$ cat config.mk
export PLATFORM = asap7
export DESIGN_NAME = hls_run_sequencer
export DESIGN_NICKNAME = d
export VERILOG_FILES = /design/src/rtl/hls_run_sequencer.sv
export SDC_FILE = /design/constraint.sdc
export NUM_CORES = 1
export LEC_CHECK = 0
export ABC_AREA = 1
export BUFFER_PORTS_ARGS = -buffer_cell BUFx4_ASAP7_75t_R
export CELL_PAD_IN_SITES_DETAIL_PLACEMENT = 1
export CELL_PAD_IN_SITES_GLOBAL_PLACEMENT = 1
export CORE_MARGIN = 1.5
export CORE_UTILIZATION = 51
export CORNER = WC
export DETAILED_ROUTE_END_ITERATION = 16
export PLACE_DENSITY = 0.86
export SLEW_MARGIN = 15
export SYNTH_ARGS = -nofsm -noshare
export SYNTH_HDL_FRONTEND = slang
export SYNTH_SLANG_ARGS = --single-unit
$ cat constraint.sdc
# times in ps, capacitances in fF
create_clock -name clock -period 900 [get_ports clock]
set_clock_uncertainty 15 [all_clocks]
set_input_delay 45 -clock clock [delete_from_list [all_inputs] [get_ports clock]]
set_output_delay 45 -clock clock [all_outputs]
set_load 2 [all_outputs]
$ cat src/rtl/hls_run_sequencer.sv
`default_nettype none
// ============================================================================
//  Module   : hls_run_sequencer
//  Purpose  : Run controller for a Bambu-generated HLS core. For each of a
//             commanded number of runs it holds the core in reset, issues a
//             one-cycle start pulse, times the run until done_port and emits
//             one result record over a valid/ready port.
//  Ports    : clock, reset           - clock / synchronous active-high reset
//             cmd_start, cmd_runs    - sequence command (sampled in IDLE)
//             busy                   - sequence in progress
//             core_rst, start_port   - core control
//             done_port              - core completion
//             res_valid/res_ready    - result record handshake
//             res_index, res_cycles,
//             res_timeout            - result record fields
//             total_cycles           - saturating sum of res_cycles
//             all_done               - end-of-sequence pulse
//  Options  : HLS_RUN_SEQ_TIMEOUT_EN - enables the per-run watchdog
//             (MAX_CYCLES); when undefined res_timeout is tied low.
//  Revision : 1.0 - initial release
// ============================================================================
module hls_run_sequencer #(
    parameter int CNT_W           = 32,
    parameter int RUN_W           = 16,
    parameter int CORE_RST_CYCLES = 2,
    parameter int MAX_CYCLES      = 200000000
) (
    input  logic             clock,
    input  logic             reset,
    input  logic             cmd_start,
    input  logic [RUN_W-1:0] cmd_runs,
    output logic             busy,
    output logic             core_rst,
    output logic             start_port,
    input  logic             done_port,
    output logic             res_valid,
    input  logic             res_ready,
    output logic [RUN_W-1:0] res_index,
    output logic [CNT_W-1:0] res_cycles,
    output logic             res_timeout,
    output logic [CNT_W-1:0] total_cycles,
    output logic             all_done
);

    localparam logic [2:0] c_ST_IDLE     = 3'd0;
    localparam logic [2:0] c_ST_CORE_RST = 3'd1;
    localparam logic [2:0] c_ST_START    = 3'd2;
    localparam logic [2:0] c_ST_WAIT     = 3'd3;
    localparam logic [2:0] c_ST_REPORT   = 3'd4;

    localparam int                     c_RST_CNT_W = (CORE_RST_CYCLES > 1) ? $clog2(CORE_RST_CYCLES) : 1;
    localparam logic [c_RST_CNT_W-1:0] c_RST_LAST  = c_RST_CNT_W'(CORE_RST_CYCLES - 1);
    localparam logic [CNT_W-1:0]       c_CNT_ALL1  = '1;

    generate
        if (CORE_RST_CYCLES < 1 || MAX_CYCLES < 1) begin : g_bad_params
            $error("hls_run_sequencer: CORE_RST_CYCLES and MAX_CYCLES must be >= 1");
        end
    endgenerate

    logic [2:0]             r_state;
    logic [c_RST_CNT_W-1:0] r_rst_cnt;
    logic [CNT_W-1:0]       r_cnt;
    logic [RUN_W-1:0]       r_runs;
    logic                   r_busy;
    logic                   r_core_rst;
    logic                   r_start_port;
    logic                   r_res_valid;
    logic                   r_res_timeout;
    logic                   r_all_done;
    logic [RUN_W-1:0]       r_res_index;
    logic [CNT_W-1:0]       r_res_cycles;
    logic [CNT_W-1:0]       r_total_cycles;

    logic [2:0]             w_state;
    logic [c_RST_CNT_W-1:0] w_rst_cnt;
    logic [CNT_W-1:0]       w_cnt;
    logic [RUN_W-1:0]       w_runs;
    logic                   w_res_timeout;
    logic                   w_all_done;
    logic [RUN_W-1:0]       w_res_index;
    logic [CNT_W-1:0]       w_res_cycles;
    logic [CNT_W-1:0]       w_total_cycles;
    logic [CNT_W-1:0]       w_cnt_inc;
    logic [CNT_W:0]         w_sum;
    logic [CNT_W-1:0]       w_sum_sat;
    logic                   w_last_run;

    // Latency counter value including the current WAIT cycle, saturating.
    assign w_cnt_inc  = (r_cnt == c_CNT_ALL1) ? r_cnt : r_cnt + CNT_W'(1);
    assign w_sum      = {1'b0, r_total_cycles} + {1'b0, r_res_cycles};
    assign w_sum_sat  = w_sum[CNT_W] ? c_CNT_ALL1 : w_sum[CNT_W-1:0];
    assign w_last_run = (r_res_index == r_runs - RUN_W'(1));

    always_comb begin
        w_state        = r_state;
        w_rst_cnt      = r_rst_cnt;
        w_cnt          = r_cnt;
        w_runs         = r_runs;
        w_res_timeout  = r_res_timeout;
        w_all_done     = 1'b0;
        w_res_index    = r_res_index;
        w_res_cycles   = r_res_cycles;
        w_total_cycles = r_total_cycles;
        case (r_state)
            c_ST_IDLE: begin
                if (cmd_start) begin
                    if (cmd_runs != '0) begin
                        w_state        = c_ST_CORE_RST;
                        w_runs         = cmd_runs;
                        w_res_index    = '0;
                        w_total_cycles = '0;
                        w_rst_cnt      = '0;
                        w_res_timeout  = 1'b0;
                    end else begin
                        w_all_done = 1'b1;
                    end
                end
            end
            c_ST_CORE_RST: begin
                if (r_rst_cnt == c_RST_LAST) begin
                    w_state = c_ST_START;
                end else begin
                    w_rst_cnt = r_rst_cnt + c_RST_CNT_W'(1);
                end
            end
            c_ST_START: begin
                w_cnt = CNT_W'(1);
                if (done_port) begin
                    w_res_cycles = CNT_W'(1);
                    w_state      = c_ST_REPORT;
                end else begin
                    w_state = c_ST_WAIT;
                end
            end
            c_ST_WAIT: begin
                w_cnt = w_cnt_inc;
                if (done_port) begin
                    w_res_cycles = w_cnt_inc;
                    w_state      = c_ST_REPORT;
                end
`ifdef HLS_RUN_SEQ_TIMEOUT_EN
                else if (w_cnt_inc >= CNT_W'(MAX_CYCLES)) begin
                    w_res_cycles  = CNT_W'(MAX_CYCLES);
                    w_res_timeout = 1'b1;
                    w_state       = c_ST_REPORT;
                end
`endif
            end
            c_ST_REPORT: begin
                if (res_ready) begin
                    w_total_cycles = w_sum_sat;
                    w_res_timeout  = 1'b0;
                    // A timed-out core is left in reset and the rest of the
                    // sequence is abandoned.
                    if (w_last_run || r_res_timeout) begin
                        w_state    = c_ST_IDLE;
                        w_all_done = 1'b1;
                    end else begin
                        w_res_index = r_res_index + RUN_W'(1);
                        w_rst_cnt   = '0;
                        w_state     = c_ST_CORE_RST;
                    end
                end
            end
            default: begin
                w_state = c_ST_IDLE;
            end
        endcase
    end

    // Outputs are registered from the next-state decode so they line up with
    // the state they describe without any input-to-output path.
    always_ff @(posedge clock) begin
        if (reset) begin
            r_state        <= c_ST_IDLE;
            r_rst_cnt      <= '0;
            r_cnt          <= '0;
            r_runs         <= '0;
            r_busy         <= 1'b0;
            r_core_rst     <= 1'b0;
            r_start_port   <= 1'b0;
            r_res_valid    <= 1'b0;
            r_res_timeout  <= 1'b0;
            r_all_done     <= 1'b0;
            r_res_index    <= '0;
            r_res_cycles   <= '0;
            r_total_cycles <= '0;
        end else begin
            r_state        <= w_state;
            r_rst_cnt      <= w_rst_cnt;
            r_cnt          <= w_cnt;
            r_runs         <= w_runs;
            r_busy         <= (w_state != c_ST_IDLE);
            r_core_rst     <= (w_state == c_ST_CORE_RST) || ((w_state == c_ST_REPORT) && w_res_timeout);
            r_start_port   <= (w_state == c_ST_START);
            r_res_valid    <= (w_state == c_ST_REPORT);
            r_res_timeout  <= w_res_timeout;
            r_all_done     <= w_all_done;
            r_res_index    <= w_res_index;
            r_res_cycles   <= w_res_cycles;
            r_total_cycles <= w_total_cycles;
        end
    end

    assign busy         = r_busy;
    assign core_rst     = r_core_rst;
    assign start_port   = r_start_port;
    assign res_valid    = r_res_valid;
    assign all_done     = r_all_done;
    assign res_index    = r_res_index;
    assign res_cycles   = r_res_cycles;
    assign total_cycles = r_total_cycles;
`ifdef HLS_RUN_SEQ_TIMEOUT_EN
    assign res_timeout  = r_res_timeout;
`else
    assign res_timeout  = 1'b0;
`endif

endmodule
`default_nettype wire

==> flow_results.xml, run 1 <==
<?xml version="1.0" encoding="UTF-8"?>
<metrics>
  <group name="clocking">
    <metric name="cts_sinks" unit="">137</metric>
    <metric name="htreeDepth" unit="">4</metric>
    <metric name="cts.root.buffer_cell" unit="">BUFx4</metric>
    <metric name="worst_setup_hold_path_clk_slew" unit="ps">28</metric>
    <metric name="cts_buffer_depth" unit="">2</metric>
    <metric name="insertion_delay" unit="ps">129</metric>
    <metric name="numCtsBuffers" unit="">17</metric>
    <metric name="tritoncts" unit="">built</metric>
    <metric name="hold_buf_cts" unit="">40</metric>
    <metric name="post-cts-setup-buffer-count" unit="">0</metric>
  </group>
  <group name="yosys">
    <metric name="ys_seq_area_frac" unit="">0.258</metric>
    <metric name="synth_top_area_cell" unit="">DFFHQNx1</metric>
    <metric name="yosysMostFrequentCell" unit="">INVx1</metric>
    <metric name="ys_top_cells_by_area" unit="">DFFHQNx1 (26%), AOI21x1 (13%), NAND2x1 (10%), NOR2x1 (7.0%), XOR2x2 (6.9%)</metric>
    <metric name="simple_gate_share_of_the_synthesized_area" unit="">0.268</metric>
    <metric name="synth_largest_type_area_fraction" unit="">0.258</metric>
    <metric name="yosysUniqueCellTypes" unit="">34</metric>
    <metric name="yosys_register_bits" unit="">137</metric>
    <metric name="synth_nets" unit="">1373</metric>
    <metric name="synth_compound_gate_area_share" unit="">0.267</metric>
    <metric name="most_numerous_cell_types_in_the_synthesized_netlist" unit="">INVx1 (211), NAND2x1 (183), AOI21x1 (177)</metric>
    <metric name="yosys.area_share.adder" unit="">0.0149</metric>
    <metric name="yosys_warnings" unit="">1</metric>
    <metric name="postSynthCellCount" unit="">1351</metric>
    <metric name="synth_flop_cell" unit="">DFFHQNx1</metric>
    <metric name="synth.cell_area" unit="sq um">155</metric>
    <metric name="synth_xor_xnor_area_share" unit="">0.0954</metric>
    <metric name="synthesis.area_per_instance" unit="sq um">0.115</metric>
    <metric name="postSynth.asyncResetShare" unit="">0</metric>
    <metric name="synth_comb_area_leader" unit="">simple AND/OR/NAND/NOR gates</metric>
  </group>
  <group name="die">
    <metric name="io-pin-count" unit="">107</metric>
    <metric name="die_h" unit="microns">20.4</metric>
    <metric name="coreArea" unit="sq um">300</metric>
    <metric name="initial_util" unit="">0.515</metric>
    <metric name="die_area" unit="sq um">417</metric>
    <metric name="die_width" unit="microns">20.4</metric>
    <metric name="floorplan.rows" unit="">64</metric>
  </group>
  <group name="drt">
    <metric name="initialDrtViolationCount" unit="">136</metric>
    <metric name="drt_wl_total" unit="microns">3810</metric>
    <metric name="drcViolationCount" unit="">0</metric>
    <metric name="m4_wirelength_from_detailed_routing" unit="microns">268</metric>
    <metric name="drt_first_pass_iters" unit="">4</metric>
    <metric name="wire_per_inst" unit="microns">2.37</metric>
    <metric name="wl_m2" unit="microns">1450</metric>
    <metric name="antenna_left" unit="">0</metric>
    <metric name="avgViaCountPerCell" unit="">7.23</metric>
    <metric name="m3RoutedLength" unit="microns">1980</metric>
    <metric name="routed-via-count" unit="">11600</metric>
  </group>
  <group name="timing">
    <metric name="ratio_of_final_minimum_period_to_clock_period" unit="">0.807</metric>
    <metric name="timing.slew.headroom" unit="">0.240</metric>
    <metric name="grt_setup_unrepaired" unit="">no</metric>
    <metric name="timing.final.ws_setup" unit="ps">174</metric>
    <metric name="peak_clock_frequency_supported_by_timing" unit="MHz">1380</metric>
    <metric name="final_period_minus_worst_setup_slack" unit="ps">726</metric>
    <metric name="drv_slew" unit="">0</metric>
    <metric name="finalSetupViolCount" unit="">0</metric>
    <metric name="hold_viol_final" unit="">0</metric>
    <metric name="final.hold.worst_slack" unit="ps">11.5</metric>
    <metric name="worstMarginPinSlew" unit="ps">243</metric>
    <metric name="setup_tns" unit="ps">0</metric>
  </group>
  <group name="final_layout">
    <metric name="fillerInstances" unit="">2252</metric>
    <metric name="post_layout_nonfiller_instances" unit="">1603</metric>
    <metric name="area.growth.synth_to_final" unit="%">12.9</metric>
    <metric name="fin_nets" unit="">1484</metric>
    <metric name="insertedDiodeCount" unit="">0</metric>
    <metric name="layout_cell_share_with_drive_strength_beyond_1" unit="">0.263</metric>
  </group>
  <group name="grt">
    <metric name="grt_max_degree" unit="">60</metric>
    <metric name="grt_first_pass_wirelength" unit="microns">5930</metric>
    <metric name="gr-total-overflow" unit="">0</metric>
    <metric name="globalRouteTotalUtil" unit="">0.112</metric>
    <metric name="vias_in_the_first_global_route" unit="">11300</metric>
  </group>
  <group name="worst_hold_path">
    <metric name="min_path_type" unit="">input port to register</metric>
  </group>
  <group name="worst_setup_path">
    <metric name="setup.worst_path.start_class" unit="">register</metric>
    <metric name="slowest_delay" unit="ps">131</metric>
    <metric name="timing.critical_path.arrival" unit="ps">809</metric>
    <metric name="worstPathRequired" unit="ps">983</metric>
    <metric name="critPathKind" unit="">register to register</metric>
    <metric name="path_common_cell" unit="">NAND2x1</metric>
    <metric name="critical_path.endpoint_type" unit="">register</metric>
    <metric name="cp_max_fo" unit="">12</metric>
    <metric name="worst_path_dominant_cell_family" unit="">simple AND/OR/NAND/NOR gates</metric>
    <metric name="slowest_stage_cell_cp" unit="">BUFx2</metric>
    <metric name="path_cells" unit="">NAND2x2, NOR2x2, NAND2x2, NOR3x1, OAI21x1, NAND2x1, NAND2x1, NOR2x1, AOI211x1, BUFx2, NAND2x1, AOI21x1</metric>
    <metric name="crit_buf_inv" unit="">1</metric>
  </group>
  <group name="placed_design">
    <metric name="dp_cells" unit="">1530</metric>
    <metric name="dpl.hpwl" unit="microns">2810</metric>
    <metric name="place_ws" unit="ps">214</metric>
    <metric name="globalplace.congestion" unit="">0.558</metric>
    <metric name="numPortBuffers" unit="">105</metric>
  </group>
  <group name="pwr">
    <metric name="p_comb_frac" unit="">0.136</metric>
    <metric name="p_sw" unit="mW">0.0977</metric>
    <metric name="power.share.sequential" unit="">0.395</metric>
    <metric name="internal_power" unit="mW">0.280</metric>
    <metric name="clock_power_share" unit="">0.469</metric>
    <metric name="worst_ir_drop_vdd" unit="mV">1.25</metric>
    <metric name="power.static_leakage" unit="nW">2440</metric>
    <metric name="cellPowerDensity" unit="nW/um^2">2170</metric>
    <metric name="power.share.switching" unit="">0.257</metric>
  </group>
  <group name="run_status">
    <metric name="run_status" unit="">finished clean</metric>
  </group>
  <group name="run">
    <metric name="cap_viol_max_count" unit="">0</metric>
  </group>
</metrics>
power groups by stage:
stage	Sequential [mW]	Clock, mW	Combinational (mW)
global route	0.150	0.184	0.0539
detailed placement	0.155	0	0.0481
finish	0.150	0.178	0.0518
floorplan	0.154	0	0.0438
global placement	0.155	0	0.0474
CTS	0.150	0.178	0.0512
per-stage QoR:
step,total power [mW],cell area (sq um),utilization
finish,0.380,175,0.582
global route,0.388,175,0.582
CTS,0.379,175,0.581
detailed placement,0.203,165,0.549
global placement,0.202,165,0.549
floorplan,0.198,155,-
layer usage:
metal / part of all wire / global-route usage / vias up
M1: - / - / 4506
M2: 0.38 / 0.246 / 6447
M3: 0.52 / 0.243 / 521
M4: 0.070 / 0.0247 / 108
M5: 0.028 / 0.0224 / 0
M6: 0 / 0 / 0
M7: 0 / 0 / -
cells by family (layout without fill, tap and decap cells):
kind of cell	count (synthesis)	in the layout
DFF	137	137
adders and majority gates	17	17
buffers and inverters	282	406
other	1	1
AOI/OAI and AO/OA	385	385
and+or+nand+nor	437	437
xor gates and xnor gates	92	92
final timing paths:
| check | from | end | slack (ps) | cells after the start |
|---|---|---|---|---|
| setup / recovery | r_runs[0]$_SDFFE_PP0P_ | res_index[3]$_SDFFE_PP0P_ | 174 | 12 |
| setup reg to reg | r_runs[0]$_SDFFE_PP0P_ | res_index[3]$_SDFFE_PP0P_ | 174 | 12 |
| hold reg to reg | r_cnt[14]$_SDFFE_PP0P_ | r_cnt[14]$_SDFFE_PP0P_ | 85 | 2 |
| hold / removal | res_ready | r_state[2]$_SDFF_PP0_ | 11 | 5 |
state kept, by name (all words and copies together), names as in the netlist, 3 cells and up:
signal,count
r_runs,16
r_state,3
res_index,16
res_cycles,32
total_cycles,32
r_cnt,32
cell type report:
type | instances | area (sq um) | area share
clock buffers | 24 | 5.83 | 0.0334
well taps | 128 | 3.73 | 0.0214
flip-flops and latches | 137 | 39.9 | 0.229
multi-input cells | 931 | 100 | 0.572
clock inverters | 8 | 0.919 | 0.00526
repair buffers | 159 | 14.8 | 0.0849
inverters | 215 | 9.48 | 0.0542
tie cells | 1 | 0.0437 | 0.000250
worst reg2reg max path: cells and delay by family (launching register included):
kind	cells	stage delay, ps
compound gates	3	122
buf+inv	1	131
flops	1	121
simple gates	8	305
cells in the final DEF, fill, tap and decap left out, types with 3 or more instances in the layout:
master	instances
AO21x1	115
NAND3x1	19
OR3x1	15
OR4x1	4
AND2x2	30
BUFx4	105
OR2x2	8
AND3x1	25
INVx3	4
BUFx24	5
INVx5	3
INVx2	5
BUFx10	17
XOR2x2	67
OA21x2	12
XNOR2x2	24
AND4x1	3
DFFHQNx1	137
OAI21x1	59
OA211x2	18
MAJx2	16
NAND2x1	183
NOR2x1	124
NAND2x2	12
AOI21x1	177
NOR3x1	11
BUFx2	53
INVx1	210
Power figures use the tool's default switching activity.
==> run 2, diff against run 1 <==
Settings changed: CORE_UTILIZATION 51 to 47, PLACE_DENSITY 0.86 to 0.8.
Clock period 900 ps to 700 ps, I/O delays scaled along.
==> run 2 against run 1 <==
Effect of this change: sequential power is 29% higher; register-to-register slack worse by 110 ps; maximum frequency is 14% higher; critical path depth is 3 higher; critical path type unchanged.
==> flow_results.xml, run 2 (same netlist as run 1, synthesis figures left out) <==
<?xml version="1.0" encoding="UTF-8"?>
<metrics>
  <group name="worst_setup_path">
    <metric name="worst-r2r-cell-count" unit="">15</metric>
    <metric name="setup.worst_path.start_class" unit="">register</metric>
    <metric name="timing.critical_path.arrival" unit="ps">736</metric>
    <metric name="cp_max_fo" unit="">24</metric>
    <metric name="r2r_start" unit="">res_cycles[2]$_SDFFE_PP0P_</metric>
    <metric name="critical_path.endpoint_type" unit="">register</metric>
    <metric name="slowest_delay" unit="ps">100</metric>
    <metric name="crit-reg2reg-capture" unit="">total_cycles[22]$_SDFFE_PP0P_</metric>
    <metric name="path_cells" unit="">NOR2x1, INVx1, NAND2x1, NOR2x1, NAND2x1, NAND2x1, AOI21x1, NOR2x1, INVx1, AOI21x1, AOI21x1, BUFx3, OAI21x1, NAND2x1, AOI21x1</metric>
    <metric name="slowest_stage_cell_cp" unit="">DFFHQNx1</metric>
    <metric name="critPathKind" unit="">register to register</metric>
    <metric name="rrSetupSlack" unit="ps">61</metric>
    <metric name="worstPathRequired" unit="ps">797</metric>
  </group>
  <group name="clocking">
    <metric name="cts_sinks" unit="">137</metric>
    <metric name="cts.root.buffer_cell" unit="">BUFx4</metric>
    <metric name="cts_buffer_depth" unit="">2</metric>
    <metric name="numCtsBuffers" unit="">17</metric>
    <metric name="htreeDepth" unit="">4</metric>
    <metric name="post-cts-setup-buffer-count" unit="">0</metric>
    <metric name="tritoncts" unit="">built</metric>
    <metric name="insertion_delay" unit="ps">127</metric>
    <metric name="worst_setup_hold_path_clk_slew" unit="ps">25</metric>
    <metric name="hold_buf_cts" unit="">43</metric>
  </group>
  <group name="drt">
    <metric name="antenna_left" unit="">0</metric>
    <metric name="wire_per_inst" unit="microns">2.32</metric>
    <metric name="avgViaCountPerCell" unit="">7.12</metric>
    <metric name="m3RoutedLength" unit="microns">1830</metric>
    <metric name="m4_wirelength_from_detailed_routing" unit="microns">230</metric>
    <metric name="drt_first_pass_iters" unit="">3</metric>
    <metric name="wl_m2" unit="microns">1570</metric>
    <metric name="routed.top_layer" unit="">M5</metric>
    <metric name="initialDrtViolationCount" unit="">148</metric>
    <metric name="drt_wl_total" unit="microns">3740</metric>
    <metric name="routed-via-count" unit="">11500</metric>
    <metric name="drcViolationCount" unit="">0</metric>
  </group>
  <group name="die">
    <metric name="coreArea" unit="sq um">322</metric>
    <metric name="initial_util" unit="">0.480</metric>
    <metric name="die_h" unit="microns">21.1</metric>
    <metric name="io-pin-count" unit="">107</metric>
    <metric name="floorplan.rows" unit="">66</metric>
    <metric name="die_area" unit="sq um">447</metric>
    <metric name="die_width" unit="microns">21.1</metric>
  </group>
  <group name="pwr">
    <metric name="power.share.sequential" unit="">0.414</metric>
    <metric name="internal_power" unit="mW">0.335</metric>
    <metric name="p_sw" unit="mW">0.128</metric>
    <metric name="power.share.switching" unit="">0.274</metric>
    <metric name="worst_ir_drop_vdd" unit="mV">1.20</metric>
    <metric name="clock_power_share" unit="">0.445</metric>
    <metric name="p_comb_frac" unit="">0.141</metric>
    <metric name="cellPowerDensity" unit="nW/um^2">2650</metric>
    <metric name="power.static_leakage" unit="nW">2440</metric>
  </group>
  <group name="final_layout">
    <metric name="fillerInstances" unit="">2369</metric>
    <metric name="area.growth.synth_to_final" unit="%">13.3</metric>
    <metric name="final_util" unit="">0.544</metric>
    <metric name="insertedDiodeCount" unit="">0</metric>
    <metric name="most_common_cell_after_layout_fill_and_taps_aside" unit="">INVx1</metric>
    <metric name="layout.cells.most_common_list" unit="">INVx1 (210), NAND2x1 (183), AOI21x1 (177)</metric>
    <metric name="fin_nets" unit="">1491</metric>
    <metric name="layout_cell_share_with_drive_strength_beyond_1" unit="">0.267</metric>
  </group>
  <group name="timing">
    <metric name="hold_viol_final" unit="">0</metric>
    <metric name="finalSetupViolCount" unit="">0</metric>
    <metric name="worstMarginPinSlew" unit="ps">233</metric>
    <metric name="grt_setup_unrepaired" unit="">no</metric>
    <metric name="drv_slew" unit="">0</metric>
    <metric name="ratio_of_final_minimum_period_to_clock_period" unit="">0.913</metric>
    <metric name="timing.slew.headroom" unit="">0.271</metric>
    <metric name="timing.final.ws_setup" unit="ps">61.2</metric>
    <metric name="peak_clock_frequency_supported_by_timing" unit="MHz">1570</metric>
    <metric name="final_period_minus_worst_setup_slack" unit="ps">639</metric>
    <metric name="setup_tns" unit="ps">0</metric>
  </group>
  <group name="placed_design">
    <metric name="globalplace.congestion" unit="">0.580</metric>
    <metric name="place_ws" unit="ps">75.0</metric>
    <metric name="numPortBuffers" unit="">105</metric>
    <metric name="dpl.hpwl" unit="microns">2810</metric>
  </group>
  <group name="grt">
    <metric name="gr-total-overflow" unit="">0</metric>
    <metric name="grt_first_pass_wirelength" unit="microns">5840</metric>
    <metric name="globalRouteTotalUtil" unit="">0.101</metric>
    <metric name="vias_in_the_first_global_route" unit="">11100</metric>
    <metric name="grt_max_degree" unit="">54</metric>
  </group>
  <group name="worst_hold_path">
    <metric name="worstHoldStart" unit="">cmd_runs[5]</metric>
    <metric name="min_path_type" unit="">input port to register</metric>
    <metric name="hold_depth" unit="">4</metric>
    <metric name="min_delay_worst_endpoint" unit="">r_runs[5]$_SDFFE_PP0P_</metric>
  </group>
  <group name="run">
    <metric name="cap_viol_max_count" unit="">0</metric>
  </group>
  <group name="run_status">
    <metric name="run_status" unit="">finished clean</metric>
  </group>
</metrics>
==> run 2: cell count changes in the layout (fill, tap and decap cells not counted), moves of 3 or more <==
cell | previous run | this run
CKINVDCx5p33 | 1 | 4
INVx3 | 4 | 1
BUFx3 | 0 | 4
BUFx24 | 5 | 2
INVx6 | 0 | 3
==> run 2: power groups by stage <==
| stage | Sequential [mW] | Clock (mW) | Combinational (mW) |
|---|---|---|---|
| after floorplan | 0.198 | 0 | 0.0558 |
| after global placement | 0.199 | 0 | 0.0613 |
| after detailed placement | 0.199 | 0 | 0.0619 |
| after CTS | 0.193 | 0.208 | 0.0655 |
| after global routing | 0.193 | 0.215 | 0.0688 |
| final | 0.193 | 0.207 | 0.0658 |
==> run 2: worst max-delay path by stage <==
stage,startpoint,end,depth (start not counted)
after global routing,res_cycles[2]$_SDFFE_PP0P_,total_cycles[22]$_SDFFE_PP0P_,15
after detailed placement,res_cycles[2]$_SDFFE_PP0P_,total_cycles[22]$_SDFFE_PP0P_,15
after floorplan,r_runs[1]$_SDFFE_PP0P_,res_index[13]$_SDFFE_PP0P_,12
final,res_cycles[2]$_SDFFE_PP0P_,total_cycles[22]$_SDFFE_PP0P_,15
after global placement,res_cycles[2]$_SDFFE_PP0P_,total_cycles[22]$_SDFFE_PP0P_,15
after CTS,res_cycles[2]$_SDFFE_PP0P_,total_cycles[22]$_SDFFE_PP0P_,15
==> run 2: cell type report <==
cell class / count / area [sq um] / area share
Multi-Input combinational cell: 931 / 100 / 0.570
Timing Repair Buffer: 166 / 15.5 / 0.0881
Sequential cell: 137 / 39.9 / 0.228
Inverter: 215 / 9.48 / 0.0540
Clock buffer: 22 / 4.77 / 0.0272
Clock inverter: 10 / 1.91 / 0.0109
Tie cell: 1 / 0.0437 / 0.000249
Tap cell: 132 / 3.85 / 0.0219
==> run 2: critical path, delay by kind of cell, from the launching register on <==
family / cells / cell delay [ps]
AO/OA/AOI/OAI: 5 / 150
AND/OR/NAND/NOR: 7 / 226
buffers and inverters: 3 / 128
flip-flops: 1 / 100
==> run 2: layer usage <==
layer | vias to the layer above | GRT usage
M1 | 4520 | -
M2 | 6415 | 0.234
M3 | 447 | 0.209
M4 | 103 | 0.0207
M5 | 0 | 0.0244
M6 | 0 | 0
M7 | - | 0
==> run 2: per-stage QoR <==
stage	hold WS [ps]	cell area, sq um	cells	power, mW
CTS	1.23	175	1614	0.466
global placement	82.2	166	1539	0.260
floorplan	46.5	155	1351	0.254
finish	7.71	175	1614	0.465
detailed placement	83.4	166	1539	0.261
global route	1.07	175	1614	0.476
==> run 3, diff against run 2 <==
Settings changed: CORE_UTILIZATION 47 to 30, PLACE_DENSITY 0.8 to 0.56.
==> run 3 against run 2 <==
Effect of this change: clock-buffer cell count up 5; global-route usage down 2.7 points; sequential cell count is the same; setup slack improved by 11 ps; critical path type unchanged.
==> flow_results.xml, run 3 (same netlist as run 1, synthesis figures left out) <==
<?xml version="1.0" encoding="UTF-8"?>
<metrics>
  <group name="final_layout">
    <metric name="insertedDiodeCount" unit="">0</metric>
    <metric name="layout.cells.most_common_list" unit="">INVx1 (210), NAND2x1 (183), AOI21x1 (177)</metric>
    <metric name="fin_nets" unit="">1490</metric>
    <metric name="multi_input_gate_area_in_the_final_layout" unit="sq um">100</metric>
    <metric name="post_layout_nonfiller_instances" unit="">1646</metric>
    <metric name="most_common_cell_after_layout_fill_and_taps_aside" unit="">INVx1</metric>
    <metric name="layout_cell_share_with_drive_strength_beyond_1" unit="">0.266</metric>
    <metric name="fillerInstances" unit="">3016</metric>
    <metric name="sequential_cell_area" unit="sq um">39.9</metric>
    <metric name="area.growth.synth_to_final" unit="%">14.9</metric>
  </group>
  <group name="timing">
    <metric name="ratio_of_final_minimum_period_to_clock_period" unit="">0.897</metric>
    <metric name="drv_slew" unit="">0</metric>
    <metric name="peak_clock_frequency_supported_by_timing" unit="MHz">1590</metric>
    <metric name="hold_viol_final" unit="">0</metric>
    <metric name="finalSetupViolCount" unit="">0</metric>
    <metric name="setup_tns" unit="ps">0</metric>
    <metric name="final_period_minus_worst_setup_slack" unit="ps">628</metric>
    <metric name="worstMarginPinSlew" unit="ps">227</metric>
    <metric name="timing.slew.headroom" unit="">0.290</metric>
    <metric name="grt_setup_unrepaired" unit="">no</metric>
  </group>
  <group name="worst_setup_path">
    <metric name="path_cells" unit="">NOR2x1, INVx1, NAND2x1, NOR2x1, NAND2x1, NAND2x1, AOI21x1, NOR2x1, INVx1, AOI21x1, AOI21x1, BUFx2, OAI21x1, NAND2x1, AOI21x1</metric>
    <metric name="rrSetupSlack" unit="ps">72</metric>
    <metric name="worstPathRequired" unit="ps">785</metric>
    <metric name="setup.worst_path.start_class" unit="">register</metric>
    <metric name="cp_max_fo" unit="">12</metric>
    <metric name="slowest_stage_cell_cp" unit="">DFFHQNx1</metric>
    <metric name="timing.critical_path.arrival" unit="ps">712</metric>
    <metric name="critical_path.endpoint_type" unit="">register</metric>
    <metric name="critPathKind" unit="">register to register</metric>
    <metric name="slowest_delay" unit="ps">99</metric>
  </group>
  <group name="drt">
    <metric name="wire_per_inst" unit="microns">2.42</metric>
    <metric name="wl_m2" unit="microns">1870</metric>
    <metric name="initialDrtViolationCount" unit="">118</metric>
    <metric name="routed-via-count" unit="">11200</metric>
    <metric name="avgViaCountPerCell" unit="">6.81</metric>
    <metric name="m3RoutedLength" unit="microns">1850</metric>
    <metric name="drt_first_pass_iters" unit="">4</metric>
    <metric name="antenna_left" unit="">0</metric>
    <metric name="m4_wirelength_from_detailed_routing" unit="microns">162</metric>
    <metric name="drt_wl_total" unit="microns">3980</metric>
    <metric name="drcViolationCount" unit="">0</metric>
  </group>
  <group name="pwr">
    <metric name="power.share.switching" unit="">0.240</metric>
    <metric name="p_comb_frac" unit="">0.120</metric>
    <metric name="p_sw" unit="mW">0.130</metric>
    <metric name="power.share.sequential" unit="">0.357</metric>
    <metric name="cellPowerDensity" unit="nW/um^2">3050</metric>
    <metric name="internal_power" unit="mW">0.409</metric>
    <metric name="power.static_leakage" unit="nW">2500</metric>
    <metric name="worst_ir_drop_vdd" unit="mV">1.52</metric>
    <metric name="clock_power_share" unit="">0.523</metric>
  </group>
  <group name="die">
    <metric name="floorplan.rows" unit="">83</metric>
    <metric name="die_width" unit="microns">25.7</metric>
    <metric name="die_area" unit="sq um">661</metric>
    <metric name="coreArea" unit="sq um">508</metric>
    <metric name="initial_util" unit="">0.305</metric>
    <metric name="die_h" unit="microns">25.7</metric>
    <metric name="io-pin-count" unit="">107</metric>
  </group>
  <group name="run">
    <metric name="cap_viol_max_count" unit="">0</metric>
  </group>
  <group name="worst_hold_path">
    <metric name="min_path_type" unit="">input port to register</metric>
  </group>
  <group name="placed_design">
    <metric name="dpl.hpwl" unit="microns">3110</metric>
    <metric name="dp_cells" unit="">1573</metric>
    <metric name="globalplace.congestion" unit="">0.554</metric>
    <metric name="numPortBuffers" unit="">105</metric>
  </group>
  <group name="clocking">
    <metric name="tritoncts" unit="">built</metric>
    <metric name="hold_buf_cts" unit="">42</metric>
    <metric name="cts_buffer_depth" unit="">2</metric>
    <metric name="worst_setup_hold_path_clk_slew" unit="ps">19</metric>
    <metric name="cts_sinks" unit="">137</metric>
    <metric name="post-cts-setup-buffer-count" unit="">0</metric>
    <metric name="cts_repair_resize_count" unit="">0</metric>
    <metric name="numCtsBuffers" unit="">17</metric>
    <metric name="htreeDepth" unit="">4</metric>
    <metric name="insertion_delay" unit="ps">118</metric>
    <metric name="cts.root.buffer_cell" unit="">BUFx8</metric>
  </group>
  <group name="run_status">
    <metric name="run_status" unit="">finished clean</metric>
  </group>
  <group name="grt">
    <metric name="grt_max_degree" unit="">56</metric>
    <metric name="gr-total-overflow" unit="">0</metric>
    <metric name="vias_in_the_first_global_route" unit="">11000</metric>
    <metric name="globalRouteTotalUtil" unit="">0.0737</metric>
    <metric name="grt_first_pass_wirelength" unit="microns">6110</metric>
  </group>
</metrics>
-- run 3: cell types whose count changed in the layout (fill, tap and decap cells not counted), sizes merged --
cell,before,now
BUF,188,192
CKINVDC,4,0
INV,221,219
-- run 3: cell type report --
cell class              count  area share
multi-input cells         931       0.562
flip-flops and latches    137       0.225
repair buffers            165      0.0859
inverters                 215      0.0533
clock buffers              27      0.0446
well taps                 166      0.0272
clock inverters             4     0.00213
tie cells                   1    0.000246
-- run 3: final timing paths --
path                                                  from                            end  cells after the start
worst max-delay path            res_cycles[2]$_SDFFE_PP0P_  total_cycles[22]$_SDFFE_PP0P_                     15
worst min-delay path                             res_ready          r_state[2]$_SDFF_PP0_                      5
worst max register to register  res_cycles[2]$_SDFFE_PP0P_  total_cycles[22]$_SDFFE_PP0P_                     15
worst min register to register      r_cnt[13]$_SDFFE_PP0P_         r_cnt[13]$_SDFFE_PP0P_                      2
-- run 3: worst max-delay path: cells and delay by family, from the launching register on --
kind / cells / cell delay [ps]
AOI/OAI and AO/OA: 5 / 149
buffers and inverters: 3 / 119
DFF: 1 / 99
and+or+nand+nor: 7 / 225
-- run 3: through the flow --
step	hold slack [ps]	instance area [sq um]	setup slack, ps	utilization	power, mW
CTS	8.64	178	67.5	0.350	0.547
global placement	82.7	167	86.2	0.328	0.261
global route	8.02	178	34.3	0.350	0.557
finish	15.7	178	72.3	0.350	0.542
floorplan	46.5	155	114	-	0.254
detailed placement	83.0	167	79.1	0.328	0.261
-- run 3: power groups by stage --
stage               sequential [mW]  combinational [mW]  clock (mW)
finish                        0.194              0.0650       0.283
global route                  0.194              0.0687       0.295
CTS                           0.194              0.0657       0.287
detailed placement            0.199              0.0624           0
global placement              0.199              0.0620           0
floorplan                     0.198              0.0558           0
-- run 3: per-layer routing --
metal / vias to the layer above / global-route usage
M1: 4516 / -
M2: 6303 / 0.179
M3: 313 / 0.141
M4: 82 / 0.0203
M5: 2 / 0.0189
M6: 0 / 0
M7: - / 0
